Note: the PDK is modified. The flow below ran on ASAP7 with modified .lib files, in which the cells' delays, pin capacitances and power were randomly rescaled. The results are therefore not those of the original ASAP7. The other PDK files (.lef, .gds, wire RC) are unchanged.

===== config.mk =====
export PLATFORM = asap7
export DESIGN_NAME = hex_entry_ctrl_flat
export DESIGN_NICKNAME = d
export VERILOG_FILES = /design/src/rtl/hex_entry_ctrl_if.sv /design/src/rtl/hex_entry_ctrl.sv /design/src/flat_wrapper.sv
export SDC_FILE = /design/constraint.sdc
export NUM_CORES = 1
export LEC_CHECK = 0
export BC_NLDM_LIB_FILES = /design/modified/asap7sc7p5t_AO_RVT_FF_nldm_211120.lib /design/modified/asap7sc7p5t_INVBUF_RVT_FF_nldm_220122.lib /design/modified/asap7sc7p5t_OA_RVT_FF_nldm_211120.lib /design/modified/asap7sc7p5t_SIMPLE_RVT_FF_nldm_211120.lib /design/modified/asap7sc7p5t_SEQ_RVT_FF_nldm_220123.lib
export BUFFER_PORTS_ARGS = -buffer_cell BUFx2_ASAP7_75t_R
export CAP_MARGIN = 20
export CORE_MARGIN = 1
export CORE_UTILIZATION = 45
export CORNER = BC
export CTS_BUF_LIST = BUFx8_ASAP7_75t_R
export DETAILED_ROUTE_END_ITERATION = 6
export PLACE_DENSITY = 0.7
export SLEW_MARGIN = 30
export SYNTH_ARGS = -nofsm -noshare
export SYNTH_HDL_FRONTEND = slang
export SYNTH_SLANG_ARGS = --single-unit

===== constraint.sdc =====
# times in ps, capacitances in fF
create_clock -name CLOCK_50 -period 2310 [get_ports CLOCK_50]
set_input_delay 346.5 -clock CLOCK_50 [delete_from_list [all_inputs] [get_ports CLOCK_50]]
set_output_delay 346.5 -clock CLOCK_50 [all_outputs]
set_load 0.5 [all_outputs]

===== src/rtl/hex_entry_ctrl_if.sv =====
// rtl/hex_entry_ctrl_if.sv - board-side signal bundle for the decimal entry controller
//
// Signals:
//   KEY        push-buttons, active-low (0 = pressed), asynchronous to the clock
//   HEX0..HEX3 seven-segment digits, active-low, bit6..bit0 = a..g, HEX0 rightmost
// Modports:
//   master     the board / stimulus side: drives KEY, observes HEX
//   slave      the controller side: samples KEY, drives HEX
interface hex_entry_ctrl_if;
    logic [3:0] KEY;
    logic [6:0] HEX0;
    logic [6:0] HEX1;
    logic [6:0] HEX2;
    logic [6:0] HEX3;

    modport master (
        output KEY,
        input  HEX0, HEX1, HEX2, HEX3
    );

    modport slave (
        input  KEY,
        output HEX0, HEX1, HEX2, HEX3
    );
endinterface


===== src/rtl/hex_entry_ctrl.sv =====
// rtl/hex_entry_ctrl.sv - four-digit BCD entry controller driven by debounced push-buttons
//
// Parameters:
//   DEBOUNCE_CYCLES  stable cycles before a key level is accepted (>= 2)
//   BLINK_CYCLES     cursor blink half-period in cycles (>= 2)
// Ports:
//   CLOCK_50  system clock, all state on the rising edge
//   rst       asynchronous active-high reset
//   bus       slave side of hex_entry_ctrl_if (KEY in, HEX0..HEX3 out)
// Keys: KEY3 clear, KEY2 cursor left, KEY1 decrement, KEY0 increment.
module hex_entry_ctrl #(
    parameter int DEBOUNCE_CYCLES = 1000000,
    parameter int BLINK_CYCLES    = 12500000
) (
    input  logic            CLOCK_50,
    input  logic            rst,
    hex_entry_ctrl_if.slave bus
);
    localparam int DW = $clog2(DEBOUNCE_CYCLES);
    localparam int BW = $clog2(BLINK_CYCLES);
    localparam logic [DW-1:0] DEB_LAST   = DW'(DEBOUNCE_CYCLES - 1);
    localparam logic [BW-1:0] BLINK_LAST = BW'(BLINK_CYCLES - 1);
    localparam logic [6:0]    SEG_BLANK  = 7'b1111111;
    localparam logic [6:0]    SEG_ZERO   = 7'b0000001;

    logic [3:0]       sync1;
    logic [3:0]       k_s;
    logic [3:0]       d;
    logic [3:0]       d_q;
    logic [DW-1:0]    deb_cnt [4];
    logic [3:0]       press;
    logic [3:0][3:0]  digits;
    logic [1:0]       cursor;
    logic [BW-1:0]    blink_cnt;
    logic             phase;
    logic [6:0]       hex_next [4];

    function automatic logic [6:0] seg7(input logic [3:0] v);
        case (v)
            4'd0:    seg7 = 7'b0000001;
            4'd1:    seg7 = 7'b1001111;
            4'd2:    seg7 = 7'b0010010;
            4'd3:    seg7 = 7'b0000110;
            4'd4:    seg7 = 7'b1001100;
            4'd5:    seg7 = 7'b0100100;
            4'd6:    seg7 = 7'b0100000;
            4'd7:    seg7 = 7'b0001111;
            4'd8:    seg7 = 7'b0000000;
            4'd9:    seg7 = 7'b0000100;
            default: seg7 = SEG_BLANK;
        endcase
    endfunction

    // Synchronizer stores the inverted (active-high) key level so that reset
    // value 0 means "released" and a key held through reset re-fires.
    always_ff @(posedge CLOCK_50 or posedge rst) begin
        if (rst) begin
            sync1 <= '0;
            k_s   <= '0;
        end else begin
            sync1 <= ~bus.KEY;
            k_s   <= sync1;
        end
    end

    // Counter tracks consecutive disagreeing cycles; any agreeing cycle restarts it.
    always_ff @(posedge CLOCK_50 or posedge rst) begin
        if (rst) begin
            d   <= '0;
            d_q <= '0;
            for (int i = 0; i < 4; i++) begin
                deb_cnt[i] <= '0;
            end
        end else begin
            d_q <= d;
            for (int i = 0; i < 4; i++) begin
                if (k_s[i] != d[i]) begin
                    if (deb_cnt[i] == DEB_LAST) begin
                        d[i]       <= k_s[i];
                        deb_cnt[i] <= '0;
                    end else begin
                        deb_cnt[i] <= deb_cnt[i] + DW'(1);
                    end
                end else begin
                    deb_cnt[i] <= '0;
                end
            end
        end
    end

    assign press = d & ~d_q;

    // Highest-index press wins; lower simultaneous presses are dropped.
    always_ff @(posedge CLOCK_50 or posedge rst) begin
        if (rst) begin
            digits <= '0;
            cursor <= '0;
        end else if (press[3]) begin
            digits <= '0;
            cursor <= '0;
        end else if (press[2]) begin
            cursor <= cursor + 2'd1;
        end else if (press[1]) begin
            digits[cursor] <= (digits[cursor] == 4'd0) ? 4'd9 : digits[cursor] - 4'd1;
        end else if (press[0]) begin
            digits[cursor] <= (digits[cursor] == 4'd9) ? 4'd0 : digits[cursor] + 4'd1;
        end
    end

    // Any executed command restarts the blink so the edited digit is visible at once.
    always_ff @(posedge CLOCK_50 or posedge rst) begin
        if (rst) begin
            blink_cnt <= '0;
            phase     <= 1'b1;
        end else if (|press) begin
            blink_cnt <= '0;
            phase     <= 1'b1;
        end else if (blink_cnt == BLINK_LAST) begin
            blink_cnt <= '0;
            phase     <= ~phase;
        end else begin
            blink_cnt <= blink_cnt + BW'(1);
        end
    end

    always_comb begin
        for (int i = 0; i < 4; i++) begin
            hex_next[i] = (cursor == 2'(i) && !phase) ? SEG_BLANK : seg7(digits[i]);
        end
    end

    // Reset value matches the reset state (digit 0 shown) so the display is
    // correct the instant rst asserts.
    always_ff @(posedge CLOCK_50 or posedge rst) begin
        if (rst) begin
            bus.HEX0 <= SEG_ZERO;
            bus.HEX1 <= SEG_ZERO;
            bus.HEX2 <= SEG_ZERO;
            bus.HEX3 <= SEG_ZERO;
        end else begin
            bus.HEX0 <= hex_next[0];
            bus.HEX1 <= hex_next[1];
            bus.HEX2 <= hex_next[2];
            bus.HEX3 <= hex_next[3];
        end
    end
endmodule


===== src/flat_wrapper.sv =====
// flat-port wrapper written by rule: the top's interface ports become plain ports
module hex_entry_ctrl_flat 
#(
    parameter int DEBOUNCE_CYCLES = 1000000,
    parameter int BLINK_CYCLES    = 12500000
)
  (CLOCK_50, rst, bus_KEY, bus_HEX0, bus_HEX1, bus_HEX2, bus_HEX3);
  hex_entry_ctrl_if bus_i ();
  input  logic CLOCK_50;
  input  logic rst;
  input wire logic [$bits(bus_i.KEY)-1:0] bus_KEY;
  output wire logic [$bits(bus_i.HEX0)-1:0] bus_HEX0;
  output wire logic [$bits(bus_i.HEX1)-1:0] bus_HEX1;
  output wire logic [$bits(bus_i.HEX2)-1:0] bus_HEX2;
  output wire logic [$bits(bus_i.HEX3)-1:0] bus_HEX3;
  assign bus_i.KEY = bus_KEY;
  assign bus_HEX0 = bus_i.HEX0;
  assign bus_HEX1 = bus_i.HEX1;
  assign bus_HEX2 = bus_i.HEX2;
  assign bus_HEX3 = bus_i.HEX3;
  hex_entry_ctrl #(.DEBOUNCE_CYCLES(DEBOUNCE_CYCLES), .BLINK_CYCLES(BLINK_CYCLES)) u_core (.CLOCK_50(CLOCK_50), .rst(rst), .bus(bus_i));
endmodule

===== asap7_excerpts/config.mk =====
# From asap7/config.mk (excerpt)
# A value set with ?= is a default, which the design's own settings replace.
export DONT_USE_CELLS          = *x1p*_ASAP7* *xp*_ASAP7*
export DONT_USE_CELLS          += SDF* ICG*
export IO_PLACER_H             ?= M4
export IO_PLACER_V             ?= M5
export PLACE_DENSITY ?= 0.60
export MIN_ROUTING_LAYER       ?= M2
export MIN_CLK_ROUTING_LAYER   ?= M4
export MAX_ROUTING_LAYER       ?= M7

===== asap7_excerpts/tech.lef =====
# From asap7/lef/asap7_tech_1x_201209.lef (excerpt)
LAYER M1
  TYPE ROUTING ;
  DIRECTION VERTICAL ;
  PITCH 0.036 ;
  WIDTH 0.018 ;
END M1
LAYER M2
  TYPE ROUTING ;
  DIRECTION HORIZONTAL ;
  WIDTH 0.018 ;
  PITCH 0.045 0.036 ;
END M2
LAYER M3
  TYPE ROUTING ;
  DIRECTION VERTICAL ;
  PITCH 0.036 ;
  WIDTH 0.018 ;
END M3
LAYER M4
  TYPE ROUTING ;
  DIRECTION HORIZONTAL ;
  PITCH 0.048 ;
  WIDTH 0.024 ;
END M4
LAYER M5
  TYPE ROUTING ;
  DIRECTION VERTICAL ;
  PITCH 0.048 ;
  WIDTH 0.024 ;
END M5
LAYER M6
  TYPE ROUTING ;
  DIRECTION HORIZONTAL ;
  PITCH 0.064 ;
  WIDTH 0.032 ;
END M6
LAYER M7
  TYPE ROUTING ;
  DIRECTION VERTICAL ;
  PITCH 0.064 ;
  WIDTH 0.032 ;
  TYPE ROUTING ;
  DIRECTION VERTICAL ;
END M7
# From asap7/lef/asap7sc7p5t_28_R_1x_220121a.lef (excerpt)
SITE asap7sc7p5t
  CLASS CORE ;
  SIZE 0.054 BY 0.270 ;
END asap7sc7p5t

===== asap7_excerpts/setRC.tcl =====
# From asap7/setRC.tcl (excerpt)
# Resistance in kohm and capacitance in fF, per um of wire. Final timing uses extracted values instead.
set_layer_rc -layer M2 -resistance 4.62311E-02 -capacitance 1.84542E-01
set_layer_rc -layer M3 -resistance 3.63251E-02 -capacitance 1.53955E-01
set_layer_rc -layer M4 -resistance 2.03083E-02 -capacitance 1.89434E-01
set_layer_rc -layer M5 -resistance 1.93005E-02 -capacitance 1.71593E-01
set_layer_rc -layer M6 -resistance 1.18619E-02 -capacitance 1.76146E-01
set_layer_rc -layer M7 -resistance 1.25311E-02 -capacitance 1.47030E-01
set_wire_rc -signal -resistance 3.23151E-02 -capacitance 1.73323E-01
set_wire_rc -clock -resistance 5.13971E-02 -capacitance 1.44549E-01

===== asap7_excerpts/modified/cells.lib =====
/* Modified .lib (not the original ASAP7 values) */
/* An excerpt, not the whole library; the values are the modified ones that the flow read. It holds,
   for a selection of cell families, the type with the most instances after synthesis of the first
   run. Some cells of the worst setup path after synthesis of the first run are included. Some of
   that path's arcs have their delay table, with only the index points near the path's slews and
   loads. The other tables are samples, cut to their first index points. All files have the units
   and conditions of the first. Everything else is left out. */
/* /design/modified/asap7sc7p5t_AO_RVT_FF_nldm_211120.lib (modified) */
library (asap7sc7p5t_AO_RVT_FF_nldm_211120) {
  delay_model : table_lookup;
  capacitive_load_unit (1,ff);
  leakage_power_unit : "1pW";
  time_unit : "1ps";
  voltage_unit : "1V";
  input_threshold_pct_fall : 50;
  input_threshold_pct_rise : 50;
  nom_voltage : 0.77;
  output_threshold_pct_fall : 50;
  output_threshold_pct_rise : 50;
  slew_lower_threshold_pct_fall : 10;
  slew_lower_threshold_pct_rise : 10;
  slew_upper_threshold_pct_fall : 90;
  slew_upper_threshold_pct_rise : 90;
  lu_table_template (delay_template_7x7_x1) {
    variable_1 : input_net_transition;
    variable_2 : total_output_net_capacitance;
  }
  cell (AO21x1_ASAP7_75t_R) {
    area : 0.08748;
    leakage_power () {
      value : 79.5546;
    }
    pin (Y) {
      direction : output;
      function : "(A1 * A2) + (B)";
      timing () {
        related_pin : "A1";
        timing_sense : positive_unate;
        timing_type : combinational;
        cell_rise (delay_template_7x7_x1) {
          index_1 ("5, 10, 20");
          index_2 ("0.72, 1.44");
          values ( \
            "14.2744, 16.9077", \
            "15.2908, 17.9284", \
            "16.9736, 19.6594" \
          );
        }
      }
    }
    pin (A1) {
      direction : input;
      capacitance : 0.638608;
    }
    pin (A2) {
      direction : input;
      capacitance : 0.653198;
    }
    pin (B) {
      direction : input;
      capacitance : 0.653497;
    }
  }
}
/* /design/modified/asap7sc7p5t_INVBUF_RVT_FF_nldm_220122.lib (modified) */
library (asap7sc7p5t_INVBUF_RVT_FF_nldm_211120) {
  lu_table_template (delay_template_7x7_x1) {
    variable_1 : input_net_transition;
    variable_2 : total_output_net_capacitance;
  }
  cell (BUFx2_ASAP7_75t_R) {
    area : 0.0729;
    leakage_power () {
      value : 80.8901;
    }
    pin (Y) {
      direction : output;
      function : "A";
      timing () {
        related_pin : "A";
        timing_sense : positive_unate;
        timing_type : combinational;
        cell_rise (delay_template_7x7_x1) {
          index_1 ("5, 10");
          index_2 ("1.44, 2.88, 5.76");
          values ( \
            "17.5812, 20.7497, 26.3683", \
            "19.6938, 22.8542, 28.4761" \
          );
        }
      }
    }
    pin (A) {
      direction : input;
      capacitance : 0.640517;
    }
  }
  cell (INVx1_ASAP7_75t_R) {
    area : 0.04374;
    leakage_power () {
      value : 34.8993;
    }
    pin (Y) {
      direction : output;
      function : "!A";
      timing () {
        related_pin : "A";
        timing_sense : negative_unate;
        timing_type : combinational;
        cell_rise (delay_template_7x7_x1) {
          index_1 ("20, 40, 80");
          index_2 ("0.72, 1.44, 2.88");
          values ( \
            "11.5528, 15.3676, 21.3788", \
            "15.4049, 20.4636, 28.5161", \
            "20.7053, 27.651, 38.3851" \
          );
        }
      }
    }
    pin (A) {
      direction : input;
      capacitance : 0.881994;
    }
  }
}
/* /design/modified/asap7sc7p5t_OA_RVT_FF_nldm_211120.lib (modified) */
library (asap7sc7p5t_OA_RVT_FF_nldm_211120) {
  lu_table_template (delay_template_7x7_x1) {
    variable_1 : input_net_transition;
    variable_2 : total_output_net_capacitance;
  }
  cell (OAI21x1_ASAP7_75t_R) {
    area : 0.11664;
    leakage_power () {
      value : 62.2707;
    }
    pin (Y) {
      direction : output;
      function : "(!A1 * !A2) + (!B)";
      timing () {
        related_pin : "A1";
        timing_sense : negative_unate;
        timing_type : combinational;
        cell_rise (delay_template_7x7_x1) {
          index_1 ("5, 10");
          index_2 ("0.72, 1.44");
          values ( \
            "6.63297, 8.29983", \
            "7.94268, 9.5834" \
          );
        }
      }
    }
    pin (A1) {
      direction : input;
      capacitance : 1.40031;
    }
    pin (A2) {
      direction : input;
      capacitance : 1.21918;
    }
    pin (B) {
      direction : input;
      capacitance : 1.55815;
    }
  }
}
/* /design/modified/asap7sc7p5t_SIMPLE_RVT_FF_nldm_211120.lib (modified) */
library (asap7sc7p5t_SIMPLE_RVT_FF_nldm_250407) {
  lu_table_template (delay_template_7x7) {
    variable_1 : input_net_transition;
    variable_2 : total_output_net_capacitance;
  }
  power_lut_template (power_template_7x7) {
    variable_1 : input_transition_time;
    variable_2 : total_output_net_capacitance;
  }
  cell (AND3x1_ASAP7_75t_R) {
    area : 0.08748;
    cell_leakage_power : 45.1376;
    leakage_power () {
      value : 45.1376;
    }
    pin (Y) {
      direction : output;
      function : "(A * B * C)";
      timing () {
        related_pin : "A";
        timing_sense : positive_unate;
        timing_type : combinational;
        cell_rise (delay_template_7x7) {
          index_1 ("5, 10, 20");
          index_2 ("0.72, 1.44");
          values ( \
            "23.8913, 27.7742", \
            "25.7959, 29.6573", \
            "29.5714, 33.453" \
          );
        }
      }
      internal_power () {
        related_pin : "C";
        rise_power (power_template_7x7) {
          index_1 ("5, 10, 20");
          index_2 ("0.72, 1.44, 2.88");
          values ( \
            "0.63734, 0.654648, 0.675534", \
            "0.618547, 0.635668, 0.656619", \
            "0.60111, 0.612311, 0.630974" \
          );
        }
      }
    }
    pin (A) {
      direction : input;
      capacitance : 0.783986;
    }
    pin (B) {
      direction : input;
      capacitance : 0.734936;
    }
    pin (C) {
      direction : input;
      capacitance : 0.7745;
    }
  }
  cell (MAJx2_ASAP7_75t_R) {
    area : 0.13122;
    cell_leakage_power : 96.6396;
    leakage_power () {
      value : 96.6396;
    }
    pin (Y) {
      direction : output;
      function : "(A * B) + (A * C) + (B * C)";
      timing () {
        related_pin : "A";
        timing_sense : positive_unate;
        timing_type : combinational;
        cell_rise (delay_template_7x7) {
          index_1 ("5, 10");
          index_2 ("1.44, 2.88, 5.76");
          values ( \
            "18.2529, 21.0769, 25.9079", \
            "19.8393, 22.6589, 27.4781" \
          );
        }
      }
    }
    pin (A) {
      direction : input;
      capacitance : 0.772304;
    }
    pin (B) {
      direction : input;
      capacitance : 1.46332;
    }
    pin (C) {
      direction : input;
      capacitance : 1.26016;
    }
  }
  cell (NAND2x1_ASAP7_75t_R) {
    area : 0.08748;
    cell_leakage_power : 48.195;
    leakage_power () {
      value : 48.195;
    }
    pin (Y) {
      direction : output;
      function : "(!A) + (!B)";
      timing () {
        related_pin : "A";
        timing_sense : negative_unate;
        timing_type : combinational;
        cell_rise (delay_template_7x7) {
          index_1 ("5, 10, 20");
          index_2 ("0.72, 1.44");
          values ( \
            "9.53858, 12.0014", \
            "11.5546, 14.0321", \
            "15.122, 18.0698" \
          );
        }
      }
      internal_power () {
        related_pin : "B";
        rise_power (power_template_7x7) {
          index_1 ("5, 10");
          index_2 ("0.72, 1.44, 2.88");
          values ( \
            "0.253812, 0.277499, 0.299171", \
            "0.231492, 0.252042, 0.275945" \
          );
        }
      }
    }
    pin (A) {
      direction : input;
      capacitance : 1.03582;
    }
    pin (B) {
      direction : input;
      capacitance : 1.03733;
    }
  }
  cell (NOR2x1_ASAP7_75t_R) {
    area : 0.08748;
    cell_leakage_power : 30.7348;
    leakage_power () {
      value : 30.7348;
    }
    pin (Y) {
      direction : output;
      function : "(!A * !B)";
      timing () {
        related_pin : "A";
        timing_sense : negative_unate;
        timing_type : combinational;
        cell_rise (delay_template_7x7) {
          index_1 ("5, 10, 20");
          index_2 ("0.72, 1.44, 2.88");
          values ( \
            "9.19834, 11.7593, 16.7682", \
            "10.8506, 13.4933, 18.5272", \
            "12.9791, 16.13, 21.7235" \
          );
        }
      }
    }
    pin (A) {
      direction : input;
      capacitance : 1.08944;
    }
    pin (B) {
      direction : input;
      capacitance : 1.10419;
    }
  }
  cell (OR3x1_ASAP7_75t_R) {
    area : 0.08748;
    cell_leakage_power : 91.7364;
    leakage_power () {
      value : 91.7364;
    }
    pin (Y) {
      direction : output;
      function : "(A) + (B) + (C)";
      timing () {
        related_pin : "A";
        timing_sense : positive_unate;
        timing_type : combinational;
        cell_rise (delay_template_7x7) {
          index_1 ("5, 10");
          index_2 ("0.72, 1.44, 2.88");
          values ( \
            "12.6816, 15.3239, 20.2766", \
            "14.4681, 17.1138, 22.0759" \
          );
        }
      }
    }
    pin (A) {
      direction : input;
      capacitance : 0.902099;
    }
    pin (B) {
      direction : input;
      capacitance : 0.846198;
    }
    pin (C) {
      direction : input;
      capacitance : 0.89185;
    }
  }
  cell (TIEHIx1_ASAP7_75t_R) {
    area : 0.04374;
    cell_leakage_power : 0.830252;
    leakage_power () {
      value : 0.830252;
    }
    pin (H) {
      direction : output;
      function : "1";
    }
  }
  cell (XOR2x2_ASAP7_75t_R) {
    area : 0.16038;
    cell_leakage_power : 168.76;
    leakage_power () {
      value : 168.76;
    }
    pin (Y) {
      direction : output;
      function : "(A * !B) + (!A * B)";
      timing () {
        related_pin : "A";
        timing_sense : non_unate;
        timing_type : combinational;
        cell_rise (delay_template_7x7) {
          index_1 ("5, 10");
          index_2 ("1.44, 2.88");
          values ( \
            "20.185, 22.444", \
            "21.4671, 23.7298" \
          );
        }
      }
    }
    pin (A) {
      direction : input;
      capacitance : 1.09541;
    }
    pin (B) {
      direction : input;
      capacitance : 1.18991;
    }
  }
}
/* /design/modified/asap7sc7p5t_SEQ_RVT_FF_nldm_220123.lib (modified) */
library (asap7sc7p5t_SEQ_RVT_FF_nldm_220123) {
  lu_table_template (delay_template_7x7) {
    variable_1 : input_net_transition;
    variable_2 : total_output_net_capacitance;
  }
  power_lut_template (passive_power_template_7x1) {
    variable_1 : input_transition_time;
  }
  cell (DFFASRHQNx1_ASAP7_75t_R) {
    area : 0.37908;
    leakage_power () {
      value : 112.496;
    }
    pin (QN) {
      direction : output;
      function : "IQN";
      timing () {
        related_pin : "CLK";
        timing_sense : non_unate;
        timing_type : rising_edge;
        cell_fall (delay_template_7x7) {
          index_1 ("5, 10, 20");
          index_2 ("0.72, 1.44, 2.88");
          values ( \
            "56.6097, 62.6831, 72.4727", \
            "58.9846, 65.0657, 74.8565", \
            "63.328, 69.3995, 79.2036" \
          );
        }
      }
    }
    pin (CLK) {
      direction : input;
      capacitance : 0.56353;
      internal_power () {
        when : "(!D * !RESETN * !SETN * !QN)";
        rise_power (passive_power_template_7x1) {
          index_1 ("5, 10, 20");
          values ( \
            "0.485025, 0.478007, 0.471209" \
          );
        }
      }
    }
    pin (D) {
      direction : input;
      capacitance : 0.69824;
    }
    pin (RESETN) {
      direction : input;
      capacitance : 0.899258;
    }
    pin (SETN) {
      direction : input;
      capacitance : 1.3042;
    }
    ff (IQN,IQNN) {
      clear : "!SETN";
      clocked_on : "CLK";
      next_state : "!D";
      preset : "!RESETN";
    }
  }
}

The following results are with the modified .lib, not the original.
Word level (Yosys, flattened, before mapping):

Memory sizes are Yosys's and may differ from the RTL's.
Index checks and enable logic that the tools add are counted.

* add/sub/neg operators: 8
* bitwise gates (word level): 4
* eq/ne operators: 14
* magnitude comparators: 2
* mux-type cells: 30
* reduce and logical (&&, ||, !) cells: 17

Operators by type and width (number)
* two-way mux 20 bit: 8
* adder 20 x 1 -> 20 bit, second input constant: 4
* equality test 20 bit, second input constant: 4
* two-way mux 16 bit: 4
* two-way mux 24 bit: 2
* bitwise mux 16 bit: 2
* two-way mux 7 bit: 4
* adder 24 x 1 -> 24 bit, second input constant: 1
* equality test 24 bit, second input constant: 1
* two-way mux 4 bit: 4
* AND reduction 2 bit: 5
* binary-select mux 4 bit (select 2 bit): 1
* demux 4 bit (select 2 bit): 1
* inverter 4 bit: 2
* logical AND 1 bit: 5
* adder 4 x 1 -> 4 bit, second input constant: 1
* bitwise AND 4 bit: 1
* equality test 2 bit, second input constant: 2
* equality test 4 bit, second input constant: 1
* logical NOT 4 bit: 1
* two-way mux 2 bit: 2
* inequality test 1 bit: 4
* nonzero test 2 bit: 2
* OR reduction 4 bit: 1
* other kinds (11): 12

* memory bits (read-only): 448
* logic and storage cells: 101
* flip-flop bits (word level): 167
* memories: 4

Memory list
* (name not given): depth 16, bits a word 7, rd ports 1, clocked after Yosys merged registers in 0, wr ports 0, line hex_entry_ctrl.sv:39 `case (v)`
* (name not given): depth 16, bits a word 7, rd ports 1, clocked after Yosys merged registers in 0, wr ports 0, line hex_entry_ctrl.sv:39
* (name not given): depth 16, bits a word 7, rd ports 1, clocked after Yosys merged registers in 0, wr ports 0, line hex_entry_ctrl.sv:39
* (name not given): depth 16, bits a word 7, rd ports 1, clocked after Yosys merged registers in 0, wr ports 0, line hex_entry_ctrl.sv:39

Logic depth before layout (Yosys ltp):

Gate-level depths: netlist of the first run.

* depth in word-level cells: 9
* mapped depth: 7

Worst setup path after synthesis of the first run:

Ideal clock, no wire load.

* path type: reg-to-output
* from: register, netlist name u_core.bus.HEX0[0]
* to: output port bus_HEX0[0]
* path buffers: 0
* cell stages (with the launch flop): 2
* slack: 1896.8 ps
* arrival: 66.7 ps
* cells stage by stage: DFFASRHQNx1 > INVx1

RTL lines
* to (decl): line flat_wrapper.sv:12 `output wire logic [$bits(bus_i.HEX0)-1:0] bus_HEX0;`

No word-level cell between the ends.

Use of the excerpt's cells after synthesis of the first run:

Cells by type
* DFFASRHQNx1: number 167, area 63.306 µm²
* INVx1: number 88, area 3.849 µm²
* AND3x1: number 87, area 7.611 µm²
* NAND2x1: number 83, area 7.261 µm²
* OR3x1: number 44, area 3.849 µm²
* AO21x1: number 33, area 2.887 µm²
* XOR2x2: number 32, area 5.132 µm²
* BUFx2: number 26, area 1.895 µm²
* OAI21x1: number 22, area 2.566 µm²
* NOR2x1: number 10, area 0.875 µm²
* MAJx2: number 4, area 0.525 µm²
* TIEHIx1: number 1, area 0.044 µm²
* other types (25): number 194, area 21.185 µm²
* total: number 791, area 120.985 µm²

Cell delays on the worst setup path before layout of the first run:

Ideal clock, no wire load.

* path type: reg-to-output
* clock arrival at the launching flip-flop: 0.0 ps

Arcs
* DFFASRHQNx1: timing arc CLK to QN, edge in and out rise to fall, input transition 0.0 ps, load 0.88 fF, arc delay 55.6 ps, arrival at the output 55.6 ps
* INVx1: timing arc A to Y, edge in and out fall to rise, input transition 23.9 ps, load 0.50 fF, arc delay 11.1 ps, arrival at the output 66.7 ps

* arrival: 66.7 ps
* data required time: 1963.5 ps
* slack: 1896.8 ps

The following results are with the modified .lib, not the original.
==> results of run 1 <==
==> worst max-delay path by stage <==
| stage | from | to | slack [ps] | cells after the start |
|---|---|---|---|---|
| 3_5_place_dp | rst | u_core.bus.HEX2[0] | 1734 | 3 |
| 3_3_place_gp | rst | u_core.bus.HEX2[0] | 1738 | 3 |
| 6_report | rst | u_core.bus.HEX1[0] | 1781 | 3 |
| 5_1_grt | u_core.bus.HEX2[6] | bus_HEX2[6] | 1786 | 2 |
| 2_1_floorplan | rst | u_core.bus.HEX0[0] | 1247 | 1 |
| 4_1_cts | u_core.bus.HEX2[6] | bus_HEX2[6] | 1789 | 2 |
==> power breakdown <==
part / total, mW / switching, mW / internal (mW)
clock network: 0.0938 / 0.0474 / 0.0463
logic: 0.00930 / 0.00683 / 0.00243
registers: 0.0945 / 0.00121 / 0.0932
==> cells in the final DEF (no fill, tap or decap), drive strengths merged, types with 3 or more instances in the layout <==
cell type    n
AND2        51
AND3        88
AND4        10
AO21        33
AO211        4
AO32        17
AOI211       4
AOI22        3
BUF         53
DFFASRHQN  167
INV        102
MAJ          4
NAND2       83
NOR2        10
NOR3         3
OA21         6
OA211        9
OAI21       22
OAI22        4
OR2         35
OR3         48
OR4         20
OR5         11
TIEHI      167
XNOR2        5
XOR2        32
==> per-stage QoR <==
stage | std cells | util [%] | area, um^2 | total power [mW] | hold slack (ps)
after floorplan | 957 | - | 128 | 0.106 | 50.3
after global placement | 1085 | 49.9 | 132 | 0.107 | 51.1
after detailed placement | 1085 | 49.9 | 132 | 0.107 | 51.3
after CTS | 1117 | 51.5 | 137 | 0.199 | 48.0
after global routing | 1117 | 51.5 | 137 | 0.202 | 50.0
final | 1117 | 51.5 | 137 | 0.198 | 48.9
==> cell families (layout without fill, tap and decap cells) <==
logic type | count (synthesis) | count (layout)
simple gates | 361 | 361
flops | 167 | 167
buf+inv | 115 | 155
compound gates | 106 | 106
xor+xnor | 37 | 37
fa+ha+maj | 4 | 4
other cells | 1 | 167
==> layout make-up <==
cell class / count / area (um^2)
clock inverters: 14 / 1.11
fillers: 1391 / 128
clock buffers: 18 / 3.15
flip-flops and latches: 167 / 63.3
repair buffers: 35 / 2.64
multi-input cells: 508 / 51.7
tie cells: 167 / 7.30
inverters: 88 / 3.88
well taps: 120 / 3.50
==> registers in the layout, summed over array words and instances, names as in the netlist <==
name	flops
u_core.deb_cnt	80
u_core.blink_cnt	24
u_core.cursor	2
u_core.bus.HEX0	7
u_core.digits	16
u_core.bus.HEX2	7
u_core.d_q	4
u_core.d	4
u_core.bus.HEX3	7
u_core.sync1	4
u_core.k_s	4
u_core.phase	1
u_core.bus.HEX1	7
==> worst max-delay path, stage by stage <==
cell and delay (ps):
BUFx2 19, INVx3 62, BUFx6f 74
==> per-layer routing <==
| layer | up-vias | global-route usage (%) | routed length (um) |
|---|---|---|---|
| M7 | - | 0 | 0 |
| M6 | 0 | 0 | 0 |
| M5 | 0 | 1.34 | 21 |
| M4 | 26 | 2.08 | 136 |
| M3 | 323 | 13.5 | 950 |
| M2 | 4265 | 16.0 | 740 |
| M1 | 2898 | - | - |
==> summary.txt, run 1 <==
Status
  • Status: finished, final reports clean

Finish
  • Final nets: 990
  • Share of layout cells above drive strength 1: 22.5%
  • Syn-to-layout area delta: 12.9%
  • N_diodes: 0

Critical path
  • Kind of critical path: input pin to async pin
  • Critical path arrival: 571 ps
  • Reg2reg end: u_core.digits[3]
  • FF-to-FF setup slack: 1841 ps
  • Worst reg2reg path depth: 6
  • CP endpoint kind: async pin
  • Origin of the critical flop-to-flop path: u_core.cursor[1]
  • CP Launch Type: input pin
  • Worst-path maximum fanout: 84
  • Critical Path RT: 2352 ps

Logic synthesis
  • Mapped Avg Cell Area: 0.153 um^2
  • Top_reg_cell synth: DFFASRHQNx1
  • Adder-cell share of the synthesized area: 0.434%
  • Largest family of logic cells by synthesized area: simple AND/OR/NAND/NOR gates
  • Top-count cell post-synth: DFFASRHQNx1
  • Cell Area, Synth: 121 um^2
  • Yosys warns: 1
  • Asr flop ratio synth: 100%
  • Top post-synthesis cells by area: DFFASRHQNx1 (52%), AND3x1 (6.3%), NAND2x1 (6.0%)
  • Compound-gate portion of the synthesized area: 10.2%
  • Post-synth top cells: DFFASRHQNx1 (167), INVx1 (88), AND3x1 (87)
  • Largest area contributor in the netlist: DFFASRHQNx1
  • Post-Synthesis Cells: 791
  • Synth top area share: 52.3%
  • Yosys cell types: 37
  • XOR/XNOR Fraction of Synth Area: 4.90%
  • #FFs+latches synth: 167
  • Register area share after synthesis: 52.3%
  • Area share of and/or/nand/nor cells after synthesis: 27.2%

STA
  • Minimum clock period: 529 ps
  • Unrepaired setup endpoints after global routing: false
  • Final hold vios: 0
  • Layout Skew: 6.32 ps
  • Setup TNS: 0 ps
  • Setup violators final: 0
  • Slew Viols, Final: 0
  • Max-slew headroom: 35.8%
  • Fmax: 1.89 GHz
  • Final worst slack: 1781 ps
  • Worst Tran Pin Value: 205 ps
  • Final period utilization: 22.9%

GRT
  • Total GRT Usage: 6.70%
  • Vias in the first global route: 6767
  • Pin count of the biggest net entering global routing: 85
  • First-pass GRT wire length: 3100 um
  • Gr ovfl total: 0

Floorplanning
  • Die ar.: 338 um^2
  • Initial Utilization: 45.6%
  • Die X: 18.4 um
  • Io pins: 34
  • Placeable Area: 265 um^2
  • Die Y-Extent: 18.4 um
  • Rows: 60

Placement
  • Detailed Place HPWL: 1270 um
  • Placement Setup Slack: 1734 ps
  • GP Congestion: 0.570
  • Buffers on Ports: 33

Clocking
  • Total CTS buffers: 17
  • CTS tree: done
  • Post-CTS Setup Inserts: 0
  • Hold_buf cts: 0
  • Clock Sink Count: 167
  • H-tree Lvls: 4
  • CTS clk-pin slew, worst paths: 22 ps
  • Skew-Pair Late Insertion Delay: 73 ps
  • CTS Root Cell: BUFx8
  • Clock Path Buffers: 2
  • Post-CTS resize count: 0

Detailed routing
  • First-pass DRT Iterations: 4
  • Via count: 7512
  • DR vias/cell: 6.73
  • Final WL: 1850 um
  • DR DRC count: 0
  • DR iter-0 viols: 269
  • Post-DR wirelength/cell: 1.65 um
  • Antenna-violating nets left: 0

Power and ir drop
  • Pwr/cell area: 1450 mW/mm^2
  • Worst-case vdd ir drop: 975 uV
  • P_leak: 55.3 nW

Flow run
  • Max cap viols: 0

Hold path
  • Hold wc startpoint: u_core.sync1[2]
  • HP Class: flip-flop to flip-flop
  • WHS Path Cells: 1
  • Hold endpoint: u_core.k_s[2]
(Power assumes the default switching activity.)
==> run 2, diff against run 1 <==
- clock period: 2310 -> 510 ps (I/O delays scaled with it)
The following results are with the modified .lib, not the original.
==> run 2 against run 1 <==
  * Die area unchanged
  * Final cell count increased by 0.36%
  * Register-to-register slack got worse by 1700 ps
  * Critical endpoint is now u_core.deb_cnt[78]
  * Largest cell class unchanged
==> summary.txt, run 2 (same netlist as run 1, synthesis figures left out) <==
Status
  • Status: finished, final reports clean

Detailed routing
  • Antenna-violating nets left: 0
  • DR DRC count: 0
  • DR vias/cell: 6.69
  • Via count: 7505
  • Post-DR wirelength/cell: 1.63 um
  • First-pass DRT Iterations: 4
  • Final WL: 1820 um
  • DR iter-0 viols: 234

STA
  • Hold_ws: 5.40 ps
  • Layout Skew: 5.12 ps
  • Final hold vios: 0
  • Max-slew headroom: 29.6%
  • Setup TNS: 0 ps
  • Final period utilization: 76.3%
  • Final worst slack: 121 ps
  • Setup violators final: 0
  • Slew Viols, Final: 0
  • Fmax: 2.57 GHz
  • Unrepaired setup endpoints after global routing: false
  • Worst Tran Pin Value: 225 ps
  • Minimum clock period: 389 ps

Power and ir drop
  • P_leak: 56.1 nW
  • Pwr/cell area: 6700 mW/mm^2
  • Worst-case vdd ir drop: 3100 uV

Placement
  • Buffers on Ports: 33
  • GP Congestion: 0.564
  • Placement Setup Slack: 127 ps
  • Placed cell area: 133 um^2
  • Detailed Place HPWL: 1290 um

Finish
  • Final nets: 994
  • Syn-to-layout area delta: 13.5%
  • Top Registers: u_core.deb_cnt x80, u_core.blink_cnt x24, u_core.digits x16
  • Max reg flops: 80
  • Final Instance Area: 137 um^2
  • N_diodes: 0
  • Share of layout cells above drive strength 1: 22.8%
  • # fillers: 1327
  • Commonest non-fill, non-tap cells in the layout: DFFASRHQNx1 (167), TIEHIx1 (167), INVx1 (87), AND3x1 (87), NAND2x1 (83)
  • Final Util: 51.8%
  • Biggest register: u_core.deb_cnt

Clocking
  • Hold_buf cts: 0
  • CTS clk-pin slew, worst paths: 21 ps
  • Clock Sink Count: 167
  • H-tree Lvls: 4
  • Skew-Pair Late Insertion Delay: 70 ps
  • Clock Path Buffers: 2
  • Post-CTS resize count: 0
  • Post-CTS Setup Inserts: 0
  • Total CTS buffers: 17
  • CTS tree: done
  • CTS Root Cell: BUFx8

Hold path
  • HP Class: input pin to flip-flop

GRT
  • Gr ovfl total: 0
  • Total GRT Usage: 6.67%
  • Vias in the first global route: 6766
  • First-pass GRT wire length: 3090 um
  • Pin count of the biggest net entering global routing: 71

Floorplanning
  • Initial Utilization: 45.6%
  • Io pins: 34
  • Rows: 60
  • Die X: 18.4 um
  • Placeable Area: 265 um^2
  • Die ar.: 338 um^2
  • Die Y-Extent: 18.4 um

Critical path
  • Critical Path RT: 559 ps
  • Critical path arrival: 438 ps
  • Worst-path maximum fanout: 8
  • CP cell instances: OR5x1 -> OR5x1 -> OR4x2 -> OR3x1 -> NAND2x1 -> AND3x2
  • Slowest-stage cell, CP: DFFASRHQNx1
  • Kind of critical path: flip-flop to flip-flop
  • Most Frequent Cell on Critical Path: OR5x1
  • CP Launch Type: flip-flop
  • CP endpoint kind: flip-flop
  • CP peak stage delay: 91 ps

Flow run
  • Max cap viols: 0
==> run 2: changes by cell type in the layout (fill, tap and decap cells not counted) <==
cell / change
BUFx8: +3
BUFx6f: -1
BUFx3: +5
INVx2: -4
INVx5: +1
==> run 2: layout make-up <==
type | count | area (um^2) | share of cell area, %
Inverter | 88 | 3.91 | 2.85
Clock inverter | 11 | 0.948 | 0.690
Tie cell | 167 | 7.30 | 5.32
Multi-Input combinational cell | 508 | 51.7 | 37.7
Tap cell | 120 | 3.50 | 2.55
Clock buffer | 21 | 3.67 | 2.68
Sequential cell | 167 | 63.3 | 46.1
Timing Repair Buffer | 39 | 2.93 | 2.13
==> run 2: power by group <==
part | internal, mW | total (mW) | switching (mW)
combinational | 0.0113 | 0.0426 | 0.0313
clock | 0.239 | 0.449 | 0.210
sequential | 0.422 | 0.428 | 0.00544
==> run 2: metrics by stage <==
stage / instances / total power, mW
2_1_floorplan: 957 / 0.480
3_3_place_gp: 1089 / 0.484
3_5_place_dp: 1089 / 0.484
4_1_cts: 1121 / 0.926
5_1_grt: 1121 / 0.943
6_report: 1121 / 0.920
==> run 2: final timing paths <==
path | startpoint | endpoint | slack, ps | cells after the start
max | u_core.deb_cnt[60] | u_core.deb_cnt[78] | 121 | 6
min | bus_KEY[3] | u_core.sync1[3] | 5 | 2
max reg2reg | u_core.deb_cnt[60] | u_core.deb_cnt[78] | 121 | 6
min reg2reg | u_core.sync1[1] | u_core.k_s[1] | 49 | 1
max in group asynchronous | rst | u_core.bus.HEX3[0] | 357 | 2
min in group asynchronous | rst | u_core.sync1[0] | 7 | 2
==> run 2: critical path: cells and delay by family, from the launching register on <==
family / cells / cell delay (ps)
flip-flops: 1 / 91
AND/OR/NAND/NOR: 6 / 275
==> run 2: per-layer routing <==
metal / wire, um / track usage, % / vias up / share of wire (%)
M1: - / - / 2906 / -
M2: 753 / 16.3 / 4244 / 41
M3: 918 / 13.3 / 323 / 50
M4: 120 / 1.48 / 32 / 6.6
M5: 29 / 1.69 / 0 / 1.6
M6: 0 / 0 / 0 / 0
M7: 0 / 0 / - / 0
==> run 3, diff against run 2 <==
- clock period: 510 -> 379 ps (I/O delays scaled with it)
The following results are with the modified .lib, not the original.
==> run 3 against run 2 <==
  * Sequential share of layout area fell by 0.92 points
  * Largest power group unchanged
  * Critical endpoint is now u_core.blink_cnt[20]
  * Global-route usage increased by 0.12 points
  * Clock skew decreased by 0.30 ps
  * Largest cell class unchanged
  * Sequential power grew 34%
==> summary.txt, run 3 (same netlist as run 1, synthesis figures left out) <==
Detailed routing
  • DR iter-0 viols: 218
  • DR DRC count: 0
  • Routed length on M4: 118 um
  • Via count: 7657
  • M2 wire length: 765 um
  • Final WL: 1860 um
  • Antenna-violating nets left: 0
  • DR vias/cell: 6.62
  • M3 wire length: 946 um
  • Post-DR wirelength/cell: 1.61 um
  • First-pass DRT Iterations: 3
  • Top Metal Used: M5

Clocking
  • CTS clk-pin slew, worst paths: 21 ps
  • Post-CTS Setup Inserts: 0
  • Total CTS buffers: 17
  • H-tree Lvls: 4
  • Clock Sink Count: 167
  • Clock Path Buffers: 2
  • CTS Root Cell: BUFx8
  • Skew-Pair Late Insertion Delay: 71 ps
  • CTS tree: done
  • Post-CTS resize count: 0
  • Hold_buf cts: 7

Power and ir drop
  • Clock Power Share: 47.5%
  • Total Power: 1.22 mW
  • Worst-case vdd ir drop: 4820 uV
  • Sw Pwr: 333 uW
  • P_leak: 59.7 nW
  • Logic gate share of total power: 5.5%
  • Sw frac: 27.4%
  • Reg power frac: 47.0%
  • Pint: 885 uW
  • Pwr/cell area: 8700 mW/mm^2

Finish
  • Biggest register: u_core.deb_cnt
  • Final Instance Area: 140 um^2
  • N_diodes: 0
  • Fin cells: 1156
  • Final Util: 52.9%
  • Max reg flops: 80
  • Syn-to-layout area delta: 15.8%
  • Final nets: 1029
  • Share of layout cells above drive strength 1: 25.3%
  • Top Registers: u_core.deb_cnt x80, u_core.blink_cnt x24, u_core.digits x16
  • Commonest non-fill, non-tap cells in the layout: DFFASRHQNx1 (167), TIEHIx1 (167), INVx1 (88)

Critical path
  • Worst reg2reg path depth: 6
  • Slowest-stage cell, CP: DFFASRHQNx1
  • Critical path arrival: 408 ps
  • Crit path depth: 6
  • Worst-path maximum fanout: 7
  • CP cell instances: OR5x2 -> OR3x2 -> OR4x2 -> OR3x1 -> XOR2x2 -> AND2x2
  • Kind of critical path: flip-flop to flip-flop
  • CP endpoint kind: flip-flop
  • Critical Path RT: 428 ps
  • CP peak stage delay: 82 ps
  • Delay-heaviest family, CP: simple AND/OR/NAND/NOR gates
  • CP Launch Type: flip-flop
  • Critical path buffers and inverters: 0

Floorplanning
  • Placeable Area: 265 um^2
  • Die Y-Extent: 18.4 um
  • Die ar.: 338 um^2
  • Io pins: 34
  • Die X: 18.4 um
  • Initial Utilization: 45.6%
  • Rows: 60

Hold path
  • WHS Path Cells: 3
  • HP Class: input pin to flip-flop

STA
  • Worst Tran Pin Value: 186 ps
  • Setup TNS: 0 ps
  • Slew Viols, Final: 0
  • Final hold vios: 0
  • Final worst slack: 20.0 ps
  • Fmax: 2.79 GHz
  • Final period utilization: 94.7%
  • Max-slew headroom: 41.8%
  • Minimum clock period: 359 ps
  • Unrepaired setup endpoints after global routing: false
  • Layout Skew: 4.82 ps
  • Hold_ws: 3.19 ps
  • Setup violators final: 0

Placement
  • Dpl cells: 1116
  • Detailed Place HPWL: 1320 um
  • Buffers on Ports: 33
  • Placed cell area: 135 um^2
  • Placement Setup Slack: 25.9 ps
  • GP Congestion: 0.576

Status
  • Status: finished, final reports clean

GRT
  • Total GRT Usage: 6.79%
  • Gr ovfl total: 0
  • Vias in the first global route: 6921
  • First-pass GRT wire length: 3120 um
  • Pin count of the biggest net entering global routing: 66

Flow run
  • Max cap viols: 0
==> run 3: power groups by stage <==
stage / Combinational [mW] / Clock, mW / Sequential [mW]
after floorplan: 0.0505 / 0 / 0.595
after global routing: 0.0715 / 0.609 / 0.573
after detailed placement: 0.0648 / 0 / 0.592
after CTS: 0.0668 / 0.588 / 0.573
after global placement: 0.0646 / 0 / 0.592
final: 0.0671 / 0.579 / 0.573
==> run 3: routing by layer <==
metal / vias to the layer above / global-route usage [%]
M1: 2976 / -
M2: 4356 / 16.0
M3: 302 / 13.9
M4: 23 / 1.74
M5: 0 / 1.58
M6: 0 / 0
M7: - / 0
==> run 3: cell type report <==
class                      count  area, um^2
clock buffer                  19        3.32
fill                        1351         125
tap                          120        3.50
clock inverter                13        1.04
tie                          167        7.30
inverter                      88        3.91
sequential                   167        63.3
timing repair buffer          74        5.99
multi-input combinational    508        51.7
==> run 3: worst paths after layout <==
| path | endpoint | start | slack [ps] |
|---|---|---|---|
| hold / removal | u_core.sync1[1] | bus_KEY[1] | 3 |
| max in group asynchronous | u_core.digits[10] | rst | 238 |
| setup / recovery | u_core.blink_cnt[20] | u_core.blink_cnt[2] | 20 |
| setup reg to reg | u_core.blink_cnt[20] | u_core.blink_cnt[2] | 20 |
| min in group asynchronous | u_core.sync1[0] | rst | 12 |
| hold reg to reg | u_core.k_s[1] | u_core.sync1[1] | 48 |
==> run 3: worst min-delay path, delay by kind of cell <==
kind | cells | cell delay, ps
buffers and inverters | 3 | 38
